===== src/rtl/speicher_arbiter_if.sv =====
// CPU-side and memory-side signal bundle for the shared single-port memory arbiter.
// master: the arbiter's view; slave: the CPU control unit and memory facing it.
interface speicher_arbiter_if;
    localparam int unsigned WORT_W = 32;

    logic              LeseInstruktion;
    logic [WORT_W-1:0] InstruktionAdresse;
    logic [WORT_W-1:0] Instruktion;
    logic              InstruktionGeladen;
    logic              LeseDaten;
    logic              SchreibeDaten;
    logic [WORT_W-1:0] DatenAdresse;
    logic [WORT_W-1:0] DatenRaus;
    logic [WORT_W-1:0] DatenRein;
    logic              DatenGeladen;
    logic              DatenGespeichert;
    logic [WORT_W-1:0] SpeicherAdresse;
    logic [WORT_W-1:0] SpeicherSchreibDaten;
    logic              SpeicherLesen;
    logic              SpeicherSchreiben;
    logic [WORT_W-1:0] SpeicherLeseDaten;
    logic              SpeicherFertig;
    logic              Fehler;

    modport master (
        input  LeseInstruktion, InstruktionAdresse, LeseDaten, SchreibeDaten,
               DatenAdresse, DatenRaus, SpeicherLeseDaten, SpeicherFertig,
        output Instruktion, InstruktionGeladen, DatenRein, DatenGeladen,
               DatenGespeichert, SpeicherAdresse, SpeicherSchreibDaten,
               SpeicherLesen, SpeicherSchreiben, Fehler
    );

    modport slave (
        output LeseInstruktion, InstruktionAdresse, LeseDaten, SchreibeDaten,
               DatenAdresse, DatenRaus, SpeicherLeseDaten, SpeicherFertig,
        input  Instruktion, InstruktionGeladen, DatenRein, DatenGeladen,
               DatenGespeichert, SpeicherAdresse, SpeicherSchreibDaten,
               SpeicherLesen, SpeicherSchreiben, Fehler
    );
endinterface


===== src/rtl/speicher_arbiter.sv =====
// Arbitrates instruction fetch and data accesses onto one single-port memory,
// with a data-streak limit against fetch starvation and a hung-access watchdog.
module speicher_arbiter #(
    parameter int unsigned TIMEOUT        = 255,
    parameter int unsigned ZAEHLER_BREITE = 8,
    parameter int unsigned MAX_DATEN      = 4
) (
    input  logic                 Clock,
    input  logic                 Reset,
    speicher_arbiter_if.master   bus
);
    localparam int unsigned WORT_W   = 32;
    localparam int unsigned STREAK_W = $clog2(MAX_DATEN + 1);

    typedef enum logic [2:0] {
        LEERLAUF,
        INSTR,
        DATEN_LESEN,
        DATEN_SCHREIBEN,
        FERTIG
    } zustand_t;

    zustand_t                  zustand_q, zustand_d;
    logic [WORT_W-1:0]         instr_q, instr_d;
    logic [WORT_W-1:0]         daten_q, daten_d;
    logic [WORT_W-1:0]         adr_q, adr_d;
    logic [WORT_W-1:0]         wdaten_q, wdaten_d;
    logic                      lesen_q, lesen_d;
    logic                      schreiben_q, schreiben_d;
    logic                      instr_geladen_q, instr_geladen_d;
    logic                      daten_geladen_q, daten_geladen_d;
    logic                      gespeichert_q, gespeichert_d;
    logic                      fehler_q, fehler_d;
    logic [ZAEHLER_BREITE-1:0] wd_q, wd_d;
    logic [STREAK_W-1:0]       streak_q, streak_d;

    logic                      daten_anf;
    logic                      instr_gewinnt;
    logic [ZAEHLER_BREITE-1:0] wd_inc;
    logic                      abbruch;
    logic [WORT_W-1:0]         lese_wert;

    assign daten_anf     = bus.LeseDaten | bus.SchreibeDaten;
    assign instr_gewinnt = bus.LeseInstruktion &
                           (~daten_anf | (streak_q == STREAK_W'(MAX_DATEN)));
    assign wd_inc        = wd_q + ZAEHLER_BREITE'(1);
    assign abbruch       = ~bus.SpeicherFertig & (wd_inc == ZAEHLER_BREITE'(TIMEOUT));
    // An aborted read returns zero so the CPU sees a defined word.
    assign lese_wert     = bus.SpeicherFertig ? bus.SpeicherLeseDaten : '0;

    always_ff @(posedge Clock) begin
        if (Reset) begin
            zustand_q       <= LEERLAUF;
            instr_q         <= '0;
            daten_q         <= '0;
            adr_q           <= '0;
            wdaten_q        <= '0;
            lesen_q         <= 1'b0;
            schreiben_q     <= 1'b0;
            instr_geladen_q <= 1'b0;
            daten_geladen_q <= 1'b0;
            gespeichert_q   <= 1'b0;
            fehler_q        <= 1'b0;
            wd_q            <= '0;
            streak_q        <= '0;
        end else begin
            zustand_q       <= zustand_d;
            instr_q         <= instr_d;
            daten_q         <= daten_d;
            adr_q           <= adr_d;
            wdaten_q        <= wdaten_d;
            lesen_q         <= lesen_d;
            schreiben_q     <= schreiben_d;
            instr_geladen_q <= instr_geladen_d;
            daten_geladen_q <= daten_geladen_d;
            gespeichert_q   <= gespeichert_d;
            fehler_q        <= fehler_d;
            wd_q            <= wd_d;
            streak_q        <= streak_d;
        end
    end

    always_comb begin
        zustand_d       = zustand_q;
        instr_d         = instr_q;
        daten_d         = daten_q;
        adr_d           = adr_q;
        wdaten_d        = wdaten_q;
        lesen_d         = lesen_q;
        schreiben_d     = schreiben_q;
        instr_geladen_d = 1'b0;
        daten_geladen_d = 1'b0;
        gespeichert_d   = 1'b0;
        fehler_d        = fehler_q;
        wd_d            = wd_q;
        streak_d        = streak_q;

        unique case (zustand_q)
            LEERLAUF: begin
                if (instr_gewinnt) begin
                    zustand_d = INSTR;
                    adr_d     = bus.InstruktionAdresse;
                    lesen_d   = 1'b1;
                    streak_d  = '0;
                end else if (daten_anf) begin
                    adr_d = bus.DatenAdresse;
                    if (!bus.LeseInstruktion) begin
                        streak_d = '0;
                    end else if (streak_q != STREAK_W'(MAX_DATEN)) begin
                        streak_d = streak_q + STREAK_W'(1);
                    end
                    // Simultaneous read and write is resolved as a write and flagged.
                    if (bus.SchreibeDaten) begin
                        zustand_d   = DATEN_SCHREIBEN;
                        wdaten_d    = bus.DatenRaus;
                        schreiben_d = 1'b1;
                        if (bus.LeseDaten) begin
                            fehler_d = 1'b1;
                        end
                    end else begin
                        zustand_d = DATEN_LESEN;
                        lesen_d   = 1'b1;
                    end
                end
            end
            INSTR, DATEN_LESEN, DATEN_SCHREIBEN: begin
                wd_d = wd_inc;
                if (bus.SpeicherFertig || abbruch) begin
                    zustand_d   = FERTIG;
                    lesen_d     = 1'b0;
                    schreiben_d = 1'b0;
                    if (abbruch) begin
                        fehler_d = 1'b1;
                    end
                    if (zustand_q == INSTR) begin
                        instr_d         = lese_wert;
                        instr_geladen_d = 1'b1;
                    end else if (zustand_q == DATEN_LESEN) begin
                        daten_d         = lese_wert;
                        daten_geladen_d = 1'b1;
                    end else begin
                        gespeichert_d   = 1'b1;
                    end
                end
            end
            FERTIG: begin
                zustand_d = LEERLAUF;
                wd_d      = '0;
            end
            default: begin
                zustand_d = LEERLAUF;
            end
        endcase
    end

    assign bus.Instruktion          = instr_q;
    assign bus.InstruktionGeladen   = instr_geladen_q;
    assign bus.DatenRein            = daten_q;
    assign bus.DatenGeladen         = daten_geladen_q;
    assign bus.DatenGespeichert     = gespeichert_q;
    assign bus.SpeicherAdresse      = adr_q;
    assign bus.SpeicherSchreibDaten = wdaten_q;
    assign bus.SpeicherLesen        = lesen_q;
    assign bus.SpeicherSchreiben    = schreiben_q;
    assign bus.Fehler               = fehler_q;

endmodule

===== src/flat_wrapper.sv =====
// flat-port wrapper written by rule: the top's interface ports become plain ports
module speicher_arbiter_flat 
#(
    parameter int unsigned TIMEOUT        = 255,
    parameter int unsigned ZAEHLER_BREITE = 8,
    parameter int unsigned MAX_DATEN      = 4
)
  (Clock, Reset, bus_LeseInstruktion, bus_InstruktionAdresse, bus_LeseDaten, bus_SchreibeDaten, bus_DatenAdresse, bus_DatenRaus, bus_SpeicherLeseDaten, bus_SpeicherFertig, bus_Instruktion, bus_InstruktionGeladen, bus_DatenRein, bus_DatenGeladen, bus_DatenGespeichert, bus_SpeicherAdresse, bus_SpeicherSchreibDaten, bus_SpeicherLesen, bus_SpeicherSchreiben, bus_Fehler);
  speicher_arbiter_if bus_i ();
  input  logic Clock;
  input  logic Reset;
  input wire logic [$bits(bus_i.LeseInstruktion)-1:0] bus_LeseInstruktion;
  input wire logic [$bits(bus_i.InstruktionAdresse)-1:0] bus_InstruktionAdresse;
  input wire logic [$bits(bus_i.LeseDaten)-1:0] bus_LeseDaten;
  input wire logic [$bits(bus_i.SchreibeDaten)-1:0] bus_SchreibeDaten;
  input wire logic [$bits(bus_i.DatenAdresse)-1:0] bus_DatenAdresse;
  input wire logic [$bits(bus_i.DatenRaus)-1:0] bus_DatenRaus;
  input wire logic [$bits(bus_i.SpeicherLeseDaten)-1:0] bus_SpeicherLeseDaten;
  input wire logic [$bits(bus_i.SpeicherFertig)-1:0] bus_SpeicherFertig;
  output wire logic [$bits(bus_i.Instruktion)-1:0] bus_Instruktion;
  output wire logic [$bits(bus_i.InstruktionGeladen)-1:0] bus_InstruktionGeladen;
  output wire logic [$bits(bus_i.DatenRein)-1:0] bus_DatenRein;
  output wire logic [$bits(bus_i.DatenGeladen)-1:0] bus_DatenGeladen;
  output wire logic [$bits(bus_i.DatenGespeichert)-1:0] bus_DatenGespeichert;
  output wire logic [$bits(bus_i.SpeicherAdresse)-1:0] bus_SpeicherAdresse;
  output wire logic [$bits(bus_i.SpeicherSchreibDaten)-1:0] bus_SpeicherSchreibDaten;
  output wire logic [$bits(bus_i.SpeicherLesen)-1:0] bus_SpeicherLesen;
  output wire logic [$bits(bus_i.SpeicherSchreiben)-1:0] bus_SpeicherSchreiben;
  output wire logic [$bits(bus_i.Fehler)-1:0] bus_Fehler;
  assign bus_i.LeseInstruktion = bus_LeseInstruktion;
  assign bus_i.InstruktionAdresse = bus_InstruktionAdresse;
  assign bus_i.LeseDaten = bus_LeseDaten;
  assign bus_i.SchreibeDaten = bus_SchreibeDaten;
  assign bus_i.DatenAdresse = bus_DatenAdresse;
  assign bus_i.DatenRaus = bus_DatenRaus;
  assign bus_i.SpeicherLeseDaten = bus_SpeicherLeseDaten;
  assign bus_i.SpeicherFertig = bus_SpeicherFertig;
  assign bus_Instruktion = bus_i.Instruktion;
  assign bus_InstruktionGeladen = bus_i.InstruktionGeladen;
  assign bus_DatenRein = bus_i.DatenRein;
  assign bus_DatenGeladen = bus_i.DatenGeladen;
  assign bus_DatenGespeichert = bus_i.DatenGespeichert;
  assign bus_SpeicherAdresse = bus_i.SpeicherAdresse;
  assign bus_SpeicherSchreibDaten = bus_i.SpeicherSchreibDaten;
  assign bus_SpeicherLesen = bus_i.SpeicherLesen;
  assign bus_SpeicherSchreiben = bus_i.SpeicherSchreiben;
  assign bus_Fehler = bus_i.Fehler;
  speicher_arbiter #(.TIMEOUT(TIMEOUT), .ZAEHLER_BREITE(ZAEHLER_BREITE), .MAX_DATEN(MAX_DATEN)) u_core (.Clock(Clock), .Reset(Reset), .bus(bus_i));
endmodule

===== config.mk =====
export PLATFORM = asap7
export DESIGN_NAME = speicher_arbiter_flat
export DESIGN_NICKNAME = d
export VERILOG_FILES = /design/src/rtl/speicher_arbiter_if.sv /design/src/rtl/speicher_arbiter.sv /design/src/flat_wrapper.sv
export SDC_FILE = /design/constraint.sdc
export NUM_CORES = 1
export LEC_CHECK = 0
export BUFFER_PORTS_ARGS = -buffer_cell BUFx4_ASAP7_75t_R
export CELL_PAD_IN_SITES_DETAIL_PLACEMENT = 1
export CELL_PAD_IN_SITES_GLOBAL_PLACEMENT = 2
export CORE_AREA = 1 1 20.6 20.8
export CORNER = WC
export CTS_BUF_LIST = BUFx8_ASAP7_75t_R
export DETAILED_ROUTE_END_ITERATION = 8
export DIE_AREA = 0 0 21.6 21.8
export PLACE_DENSITY_LB_ADDON = 0.1
export SLEW_MARGIN = 0
export SYNTH_ARGS = -nofsm -noshare
export SYNTH_HDL_FRONTEND = slang
export SYNTH_SLANG_ARGS = --single-unit

===== constraint.sdc =====
# times in ps, capacitances in fF
create_clock -name Clock -period 430 [get_ports Clock]
set_input_delay 43 -clock Clock [delete_from_list [all_inputs] [get_ports Clock]]
set_output_delay 43 -clock Clock [all_outputs]
set_load 2 [all_outputs]

==> impl_metrics.csv, run 1 <==
group,metric,value,unit
setup_path,crit_path_max_fanout,6,
setup_path,reg2reg_to,"u_core.wd_q[6]",
drt,firstDrtPassIters,4,
logic_synthesis,yosys_warnings,1,
drt,drt_wl_total,2880,microns
power,p_switching,0.251,mW
clock_network,cts.sinks,148,
sta,fin_tns_setup,0,ps
setup_path,r2r_cells,6,
placement,port_buffers,267,
drt,post_drt_wl_per_cell,2.28,microns
finish,fin_area,135,sq um
sta,fin_skew,6.33,ps
clock_network,cts_made_buffers,17,
status,status,"complete, no violations",
global_routing,grt_max_degree,65,
hold_path,min-delay-start,"Reset",
clock_network,clk_pin_slew,25,ps
power,combPwrFrac,28.7,%
drt,drtIter0Drc,140,
sta,period_minus_slack,416,ps
sta,min_period_over_period,96.7,%
setup_path,criticalPathCategory,"register to register",
finish,final_cell_mix,"268 x BUFx4, 154 x INVx1, 147 x DFFHQNx1, 108 x AND3x1, 76 x NOR2x1",
hold_path,hold_path_depth,3,
logic_synthesis,synth.cell_area,109,sq um
power,p_seq_share,44.0,%
finish,drive_gt1_share,43.8,%
hold_path,whs_endpoint,"u_core.streak_q[2]",
drt,vias,7961,
floorplan,die_w,21.6,microns
placement,dp_cells,1228,
logic_synthesis,syn_nets,1059,
finish,nets,1238,
finish,final_common_cell,"BUFx4",
sta,hold_viol,0,
logic_synthesis,ys_ff_latch,148,
logic_synthesis,yosysUniqueCellTypes,29,
floorplan,initial_core_util,28.4,%
global_routing,groute.usage.overall,7.40,%
floorplan,dieArea,471,sq um
setup_path,rr_startpoint,"u_core.wd_q[2]",
floorplan,ioPinCount,268,
setup_path,ff2ff_setup_slack,14,ps
finish,fin_cells,1261,
sta,final_max_slew_viol_count,0,
power,p_per_area,6520,nW/um^2
finish,diodes,0,
logic_synthesis,synth_top_area_share,39.5,%
power,ir_drop,1.91,mV
setup_path,cp_data_required_time,503,ps
logic_synthesis,seq_area_frac_synth,39.5,%
drt,antenna_left,0,
global_routing,grt_pass1_wl,4350,microns
sta,setup_viol,0,
placement,placed_area,131,sq um
floorplan,core,385,sq um
sta,rsz0062_at_grt,"no",
global_routing,grt_pass1_vias,8107,
logic_synthesis,yosysTopAreaCell,"DFFHQNx1",
clock_network,clk_latency,93,ps
floorplan,die_h,21.8,microns
finish,areaGrowthSynthToFinish,23.4,%
clock_network,cts_buffer_depth,2,
logic_synthesis,synth_ff_type,"DFFHQNx1",
clock_network,htreeDepth,4,
power,p_int,0.626,mW
logic_synthesis,yosys-top-cells-area,"DFFHQNx1 39%, AND3x1 8.6%, OA211x2 7.6%, OA21x2 6.8%, INVx1 6.1%",
global_routing,overflow,0,
setup_path,start_kind,"register",
logic_synthesis,syn_inst,925,
clock_network,cts-root-buf,"BUFx8",
sta,max_freq,2410,MHz
sta,worst_pin_slew,252,ps
hold_path,holdCritPathClass,"input port to register",
logic_synthesis,async_flop_share,0,%
power,p_leak,2010,nW
clock_network,cts_tree,"built",
placement,dpl.hpwl,2090,microns
run,maxCapViolCount,0,
floorplan,rows,73,
placement,gp_congestion,0.532,
drt,route.detailed.drc,0,
setup_path,cp-end-kind,"register",
sta,holdWs,6.81,ps
power,clkPwrFrac,27.3,%
power,switching_share,28.5,%
sta,relSlewSlack,21.2,%
logic_synthesis,synth.avg_cell_area,0.118,sq um
setup_path,arrival,489,ps
drt,vias_per_cell,6.31,
-- timing repair --
action / 4_1_cts / 5_1_grt
setup endpoints to repair: 0 / 3
hold buffers: 1 / 0
endpoints found under the hold margin: 2 / 0
setup buffers: 0 / 2
resized for setup: 0 / 2
-- worst max-delay path: stages (launching register included) --
cell,delay [ps]
DFFHQNx2,112
BUFx3,43
OR5x1,86
OR4x1,70
OAI21x1,14
AO32x1,41
AND2x2,30
-- state kept, by name (all words and copies together), names as in the netlist --
signal and flops:
u_core.bus.DatenGeladen 1, u_core.bus.DatenGespeichert 1, u_core.bus.DatenRein 32, u_core.bus.Fehler 1, u_core.bus.Instruktion 32, u_core.bus.InstruktionGeladen 1
u_core.bus.SpeicherAdresse 32, u_core.bus.SpeicherLesen 1, u_core.bus.SpeicherSchreibDaten 32, u_core.bus.SpeicherSchreiben 1, u_core.streak_q 3, u_core.wd_q 8
u_core.zustand_q 3
-- cell type report --
cell class | instances | area, sq um
clock buffer | 18 | 3.15
clock inverter | 12 | 0.816
fill | 2290 | 250
inverter | 153 | 6.74
multi-input combinational | 486 | 46.6
sequential | 148 | 43.2
tap | 146 | 4.26
timing repair buffer | 298 | 30.2
-- cells by family after synthesis --
group / synth area share (%)
xor gates and xnor gates: 0.307
and+or+nand+nor: 20.5
AOI/OAI and AO/OA: 21.8
DFF: 39.5
buffers and inverters: 17.9
-- worst max path at each step --
stage	slack, ps	end	startpoint
2_1_floorplan	15	u_core.bus.SpeicherSchreibDaten[15]	u_core.streak_q[0]
3_3_place_gp	22	u_core.streak_q[1]	u_core.zustand_q[1]
3_5_place_dp	19	u_core.streak_q[1]	u_core.zustand_q[1]
4_1_cts	14	u_core.bus.Instruktion[18]	u_core.wd_q[2]
5_1_grt	3	u_core.bus.Instruktion[23]	u_core.wd_q[1]
6_report	14	u_core.wd_q[6]	u_core.wd_q[2]
-- metal layers --
layer / share of wire (%) / vias up / routed length [microns] / track usage, %
M1: - / 3310 / - / -
M2: 40 / 4087 / 1160 / 15.7
M3: 43 / 405 / 1240 / 13.4
M4: 11 / 157 / 309 / 4.48
M5: 5.9 / 2 / 169 / 2.98
M6: 0 / 0 / 0 / 0
M7: 0 / - / 0 / 0
-- per-stage QoR --
stage	worst slack (ps)	power [mW]	util, %
5_1_grt	3.33	0.914	35.0
6_report	14.3	0.879	35.0
3_3_place_gp	22.0	0.654	33.9
3_5_place_dp	18.5	0.654	33.9
4_1_cts	14.3	0.891	35.0
2_1_floorplan	14.5	0.593	-
-- cell usage after synthesis (2+ instances only) --
| cell | number |
|---|---|
| OA21x2 | 73 |
| OR4x1 | 5 |
| OR2x2 | 2 |
| BUFx2 | 85 |
| AO32x1 | 7 |
| OR3x1 | 6 |
| AO221x1 | 2 |
| DFFHQNx1 | 148 |
| BUFx4f | 2 |
| BUFx6f | 19 |
| BUFx3 | 27 |
| AND5x1 | 3 |
| NAND2x1 | 39 |
| INVx1 | 153 |
| OAI21x1 | 3 |
| NOR2x1 | 76 |
| AND2x2 | 11 |
| AO21x1 | 72 |
| AND3x1 | 108 |
| OA211x2 | 71 |
| BUFx12f | 5 |
-- power by group through the flow --
stage / registers (mW) / logic (mW) / clock network, mW
2_1_floorplan: 0.396 / 0.197 / 0
3_3_place_gp: 0.398 / 0.256 / 0
3_5_place_dp: 0.398 / 0.256 / 0
4_1_cts: 0.388 / 0.257 / 0.247
5_1_grt: 0.389 / 0.268 / 0.258
6_report: 0.387 / 0.252 / 0.240
No activity file was read; power rests on OpenSTA's default activity.
==> inputs of run 2 (changes only) <==
--- a/config.mk
+++ b/config.mk
@@ -5,14 +5,16 @@
 export SDC_FILE = /design/constraint.sdc
 export NUM_CORES = 1
 export LEC_CHECK = 0
+export ABC_AREA = 1
 export BUFFER_PORTS_ARGS = -buffer_cell BUFx4_ASAP7_75t_R
 export CELL_PAD_IN_SITES_DETAIL_PLACEMENT = 1
 export CELL_PAD_IN_SITES_GLOBAL_PLACEMENT = 2
-export CORE_AREA = 1 1 20.6 20.8
+export CORE_AREA = 1 1 20.4 20.6
 export CORNER = WC
 export CTS_BUF_LIST = BUFx8_ASAP7_75t_R
 export DETAILED_ROUTE_END_ITERATION = 8
-export DIE_AREA = 0 0 21.6 21.8
+export DIE_AREA = 0 0 21.4 21.6
+export MAX_ROUTING_LAYER = M5
 export PLACE_DENSITY_LB_ADDON = 0.1
 export SLEW_MARGIN = 0
 export SYNTH_ARGS = -nofsm -noshare
==> run 2 against run 1 <==
Hold slack better by 0.12 ps; non-clock buffer count up 55; critical path type unchanged; clock power about the same; the flow now finishes with violations (negative setup slack); sequential share of layout area down 2.2 points; flip-flop and latch count unchanged; largest power group unchanged; final cell count up 6.7%; synthesized area down 2.1%; critical path depth up 5; total power up 2.6%.
==> impl_metrics.csv, run 2 <==
group,metric,value,unit
status,status,"complete, but fails checks",
status,violations,"negative setup slack",
logic_synthesis,synth_top_area_share,40.3,%
placement,dpl.hpwl,2170,microns
logic_synthesis,yosysMostFrequentCell,"INVx1",
placement,placed_area,137,sq um
logic_synthesis,synth_comb_area_leader,"compound AO/OA/AOI/OAI gates",
finish,fillers,2382,
power,p_per_area,6230,nW/um^2
logic_synthesis,synth_compound_area_share,31.8,%
setup_path,cp-end-kind,"register",
drt,drt_wl_total,2980,microns
finish,final_cell_mix,"267 x BUFx4, 191 x INVx1, 148 x DFFHQNx1, 129 x OA21x2, 72 x AOI21x1",
logic_synthesis,seq_area_frac_synth,40.3,%
drt,vias,8499,
setup_path,crit_path_max_fanout,11,
logic_synthesis,ys_top_cells_by_count,"188 x INVx1, 148 x DFFHQNx1, 129 x OA21x2",
power,totalPowerFinal,0.902,mW
setup_path,path_depth,11,
floorplan,dieArea,462,sq um
hold_path,hold_path_depth,3,
drt,post_drt_wl_per_cell,2.21,microns
hold_path,holdCritPathClass,"input port to register",
sta,fin_skew,6.46,ps
sta,period_minus_slack,445,ps
clock_network,cts_made_buffers,17,
sta,relSlewSlack,28.8,%
global_routing,overflow,0,
setup_path,cp_slowest_cell,"DFFHQNx1",
finish,final_util,38.5,%
drt,wl_m3,1400,microns
clock_network,cts_buffer_depth,2,
logic_synthesis,yosysUniqueCellTypes,29,
logic_synthesis,syn_nets,1021,
finish,diodes,0,
logic_synthesis,async_flop_share,0,%
sta,hold_viol,0,
clock_network,clk_pin_slew,25,ps
global_routing,groute.usage.overall,10.3,%
placement,gp_congestion,0.592,
setup_path,start_kind,"register",
run,maxCapViolCount,0,
setup_path,critPathBufInv,2,
drt,route.detailed.drc,0,
logic_synthesis,synth_fa_ha_area_share,0,%
sta,max_freq,2250,MHz
setup_path,cp_data_required_time,499,ps
logic_synthesis,synth.cell_area,107,sq um
clock_network,cts.sinks,148,
finish,areaGrowthSynthToFinish,35.4,%
global_routing,grt_pass1_wl,4500,microns
logic_synthesis,yosysTopAreaCell,"DFFHQNx1",
global_routing,grt_pass1_vias,8500,
finish,nets,1324,
power,p_leak,2060,nW
logic_synthesis,ys_ff_latch,148,
floorplan,ioPinCount,268,
logic_synthesis,yosys_warnings,1,
drt,m2Wirelength,1150,microns
logic_synthesis,synth-simple-area-share,13.8,%
sta,worst_pin_slew,228,ps
sta,final_max_slew_viol_count,0,
drt,antenna_left,0,
sta,min_period_over_period,104,%
logic_synthesis,yosys-top-cells-area,"DFFHQNx1 40%, OA21x2 12%, AOI21x1 7.9%, INVx1 7.7%, OAI21x1 7.6%",
floorplan,rows,72,
finish,final_common_cell,"BUFx4",
setup_path,r2r_cells,11,
placement,port_buffers,267,
clock_network,cts-root-buf,"BUFx8",
drt,wl_m4,237,microns
setup_path,rr_startpoint,"u_core.wd_q[3]",
logic_synthesis,synth_ff_type,"DFFHQNx1",
sta,rsz0062_at_grt,"yes",
clock_network,cts_tree,"built",
sta,fin_ws,-15.2,ps
logic_synthesis,synth.avg_cell_area,0.121,sq um
setup_path,arrival,514,ps
sta,fin_tns_setup,-561,ps
setup_path,crit_start,"u_core.wd_q[3]",
floorplan,core,376,sq um
power,ir_drop,1.82,mV
setup_path,max_stage_delay,110,ps
logic_synthesis,synthXorXnorAreaFrac,0.613,%
drt,drtIter0Drc,72,
placement,place_ws,-18.8,ps
floorplan,initial_core_util,28.5,%
setup_path,criticalPathCategory,"register to register",
setup_path,critPathMostFrequentCell,"AOI21x1",
setup_path,crit_family,"simple AND/OR/NAND/NOR gates",
finish,drive_gt1_share,44.6,%
global_routing,grt_max_degree,51,
clock_network,htreeDepth,4,
setup_path,cp_cell_sequence,"NOR2x1 -> NAND2x1 -> NOR2x2 -> XOR2x1 -> NOR2x1 -> AOI21x1 -> BUFx6f -> BUFx12f -> AOI21x1 -> NAND2x1 -> AOI21x1",
floorplan,die_h,21.6,microns
sta,setup_viol,65,
drt,vias_per_cell,6.32,
drt,firstDrtPassIters,3,
clock_network,clk_latency,92,ps
finish,fin_area,145,sq um
logic_synthesis,syn_inst,887,
hold_path,min-delay-start,"bus_SchreibeDaten",
floorplan,die_w,21.4,microns
run 2: worst paths after layout:
| check | to | slack [ps] |
|---|---|---|
| hold reg to reg | u_core.bus.SpeicherLesen | 80 |
| setup / recovery | u_core.bus.SpeicherLesen | -15 |
| setup reg to reg | u_core.bus.SpeicherLesen | -15 |
| hold / removal | u_core.zustand_q[0] | 7 |
run 2: what timing repair did:
action                                 4_1_cts  5_1_grt
setup endpoints to repair                   56       71
endpoints found under the hold margin       40        0
setup buffers                                3        2
pin swaps                                    4        7
cloned                                       2        0
hold buffers                                33        0
resized for setup                           10        6
run 2: power by group:
group | leakage, nW | internal, mW | total (mW) | switching [mW]
clock network | 72.0 | 0.127 | 0.242 | 0.115
logic | 1600 | 0.146 | 0.280 | 0.132
registers | 396 | 0.370 | 0.380 | 0.00976
run 2: tightest hold or removal path, stage by stage:
cell     delay [ps]
BUFx4            37
OAI21x1          20
AOI21x1          16
run 2: cell type report:
cell class / count / area [sq um] / share of cell area (%)
clock buffers: 20 / 3.50 / 2.42
repair buffers: 353 / 35.6 / 24.5
inverters: 192 / 8.50 / 5.87
well taps: 144 / 4.20 / 2.90
flip-flops and latches: 148 / 43.2 / 29.8
clock inverters: 10 / 0.539 / 0.372
multi-input cells: 478 / 49.4 / 34.1
run 2: routing by layer:
layer  up-vias  share of wire (%)  track usage [%]
M7           -                  0                -
M6           0                  0                -
M5           0                6.3             3.28
M4         180                8.0             3.56
M3         403                 47             15.7
M2        4454                 39             16.1
M1        3462                  -                -
run 2: cells by family after synthesis:
group | after synthesis
AO/OA/AOI/OAI | 317
buffers and inverters | 261
flip-flops | 148
XOR/XNOR | 4
AND/OR/NAND/NOR | 157
run 2: through the flow:
step                std cells  hold WS, ps
floorplan                 887         56.8
global placement         1275         80.5
detailed placement       1275         79.0
CTS                      1343        0.389
global route             1345         1.08
finish                   1345         6.92
==> inputs of run 3 (changes only) <==
--- a/config.mk
+++ b/config.mk
@@ -7,6 +7,7 @@
 export LEC_CHECK = 0
 export ABC_AREA = 1
 export BUFFER_PORTS_ARGS = -buffer_cell BUFx4_ASAP7_75t_R
+export CAP_MARGIN = 20
 export CELL_PAD_IN_SITES_DETAIL_PLACEMENT = 1
 export CELL_PAD_IN_SITES_GLOBAL_PLACEMENT = 2
 export CORE_AREA = 1 1 20.4 20.6
@@ -15,7 +16,7 @@
 export DETAILED_ROUTE_END_ITERATION = 8
 export DIE_AREA = 0 0 21.4 21.6
 export MAX_ROUTING_LAYER = M5
-export PLACE_DENSITY_LB_ADDON = 0.1
+export PLACE_DENSITY_LB_ADDON = 0.25
 export SLEW_MARGIN = 0
 export SYNTH_ARGS = -nofsm -noshare
 export SYNTH_HDL_FRONTEND = slang
==> run 3 against run 2 <==
The flow still finishes with violations (negative setup slack); combinational power is 1% lower; final cell count is essentially flat; die area unchanged; clock skew is 0.11 ps lower; clock power grew 7%; routed wire length fell by 3.1%; critical endpoint is now u_core.bus.DatenRein[25]; highest routed layer unchanged.
==> impl_metrics.csv, run 3 (synthesized netlist as in run 2, its figures left out) <==
group,metric,value,unit
clock_network,cts-root-buf,"BUFx8",
sta,min_period_over_period,104,%
clock_network,htreeDepth,4,
power,clkPwrFrac,28.3,%
setup_path,cp-end-kind,"register",
placement,place_ws,-16.2,ps
clock_network,cts.sinks,148,
finish,final_common_cell,"BUFx4",
global_routing,overflow,0,
drt,post_drt_wl_per_cell,2.14,microns
sta,rsz0062_at_grt,"yes",
sta,setup_viol,65,
sta,worst_pin_slew,236,ps
power,p_seq_share,41.5,%
floorplan,ioPinCount,268,
finish,final_cell_mix,"267 x BUFx4, 186 x INVx1, 148 x DFFHQNx1, 129 x OA21x2, 72 x AOI21x1",
sta,max_freq,2240,MHz
floorplan,initial_core_util,28.5,%
clock_network,cts_tree,"built",
power,p_switching,0.275,mW
sta,hold_viol,0,
power,ir_drop,1.74,mV
hold_path,holdCritPathClass,"input port to register",
setup_path,arrival,510,ps
sta,fin_ws,-15.9,ps
placement,gp_congestion,0.589,
drt,vias,8315,
clock_network,clk_pin_slew,26,ps
setup_path,criticalPathCategory,"register to register",
power,p_leak,2050,nW
finish,final_util,38.5,%
global_routing,grt_pass1_vias,8427,
drt,vias_per_cell,6.18,
placement,dpl.hpwl,2110,microns
power,p_int,0.638,mW
sta,period_minus_slack,446,ps
clock_network,cts_buffer_depth,2,
global_routing,grt_pass1_wl,4470,microns
power,p_per_area,6330,nW/um^2
floorplan,dieArea,462,sq um
global_routing,groute.usage.overall,10.0,%
status,status,"complete, but fails checks",
clock_network,clk_latency,93,ps
drt,drtIter0Drc,97,
drt,drt_wl_total,2890,microns
sta,final_max_slew_viol_count,0,
power,switching_share,30.1,%
finish,nets,1323,
finish,drive_gt1_share,45.0,%
floorplan,die_w,21.4,microns
setup_path,start_kind,"register",
placement,placed_area,137,sq um
placement,port_buffers,267,
sta,relSlewSlack,26.4,%
clock_network,cts_made_buffers,17,
power,totalPowerFinal,0.915,mW
global_routing,grt_max_degree,54,
setup_path,crit_path_max_fanout,11,
floorplan,die_h,21.6,microns
floorplan,rows,72,
drt,antenna_left,0,
finish,fin_area,145,sq um
power,combPwrFrac,30.1,%
sta,fin_skew,6.34,ps
finish,diodes,0,
drt,route.detailed.drc,0,
drt,firstDrtPassIters,4,
setup_path,cp_data_required_time,494,ps
run,maxCapViolCount,0,
status,violations,"negative setup slack",
floorplan,core,376,sq um
finish,areaGrowthSynthToFinish,35.2,%
[run 3: area by class of cell]
cell class / instances / area [sq um]
clock buffer: 18 / 3.15
clock inverter: 14 / 1.28
fill: 2370 / 231
inverter: 192 / 8.50
multi-input combinational: 478 / 49.4
sequential: 148 / 43.2
tap: 144 / 4.20
timing repair buffer: 352 / 34.9
[run 3: metrics by stage]
stage | TNS [ps] | cells | hold WS [ps]
6_report | -675 | 1346 | 7.24
3_3_place_gp | -293 | 1276 | 79.4
2_1_floorplan | -273 | 887 | 56.8
3_5_place_dp | -705 | 1276 | 79.7
4_1_cts | -796 | 1345 | 3.51
5_1_grt | -1943 | 1346 | 2.50
[run 3: critical path, cell delays in order, from the launching register on]
cell and delay (ps):
DFFHQNx1 101, BUFx3 42, NOR2x1 18, NAND2x1 23
NOR2x2 21, XOR2x1 34, NOR2x1 23, AOI21x1 27
BUFx6f 42, BUFx6f 42, OAI21x1 19, AOI21x1 20
[run 3: path summary, 6_finish.rpt]
check | startpoint | endpoint | slack (ps) | cells past startpoint
max | u_core.wd_q[3] | u_core.bus.DatenRein[25] | -16 | 11
min | Reset | u_core.zustand_q[0] | 7 | 3
max reg2reg | u_core.wd_q[3] | u_core.bus.DatenRein[25] | -16 | 11
min reg2reg | u_core.bus.Fehler | u_core.bus.Fehler | 79 | 1
[run 3: per-layer routing]
| metal | routed length, microns | vias to the layer above | track usage (%) | part of all wire [%] |
|---|---|---|---|---|
| M1 | - | 3462 | - | - |
| M2 | 1190 | 4295 | 16.9 | 41 |
| M3 | 1250 | 418 | 13.9 | 43 |
| M4 | 307 | 140 | 4.56 | 11 |
| M5 | 138 | 0 | 2.64 | 4.8 |
| M6 | 0 | 0 | - | 0 |
| M7 | 0 | - | - | 0 |
[run 3: what timing repair did]
action / in CTS / in global routing
pin swaps: 3 / 3
setup endpoints to repair: 66 / 70
endpoints found under the hold margin: 35 / 0
hold buffers: 34 / 0
resized for setup: 1 / 1
setup buffers: 3 / 1
[run 3: power by group through the flow]
stage | Sequential (mW) | Combinational (mW) | Clock [mW]
2_1_floorplan | 0.391 | 0.180 | 0
3_3_place_gp | 0.391 | 0.275 | 0
3_5_place_dp | 0.392 | 0.274 | 0
4_1_cts | 0.380 | 0.280 | 0.267
5_1_grt | 0.381 | 0.292 | 0.276
6_report | 0.380 | 0.276 | 0.259
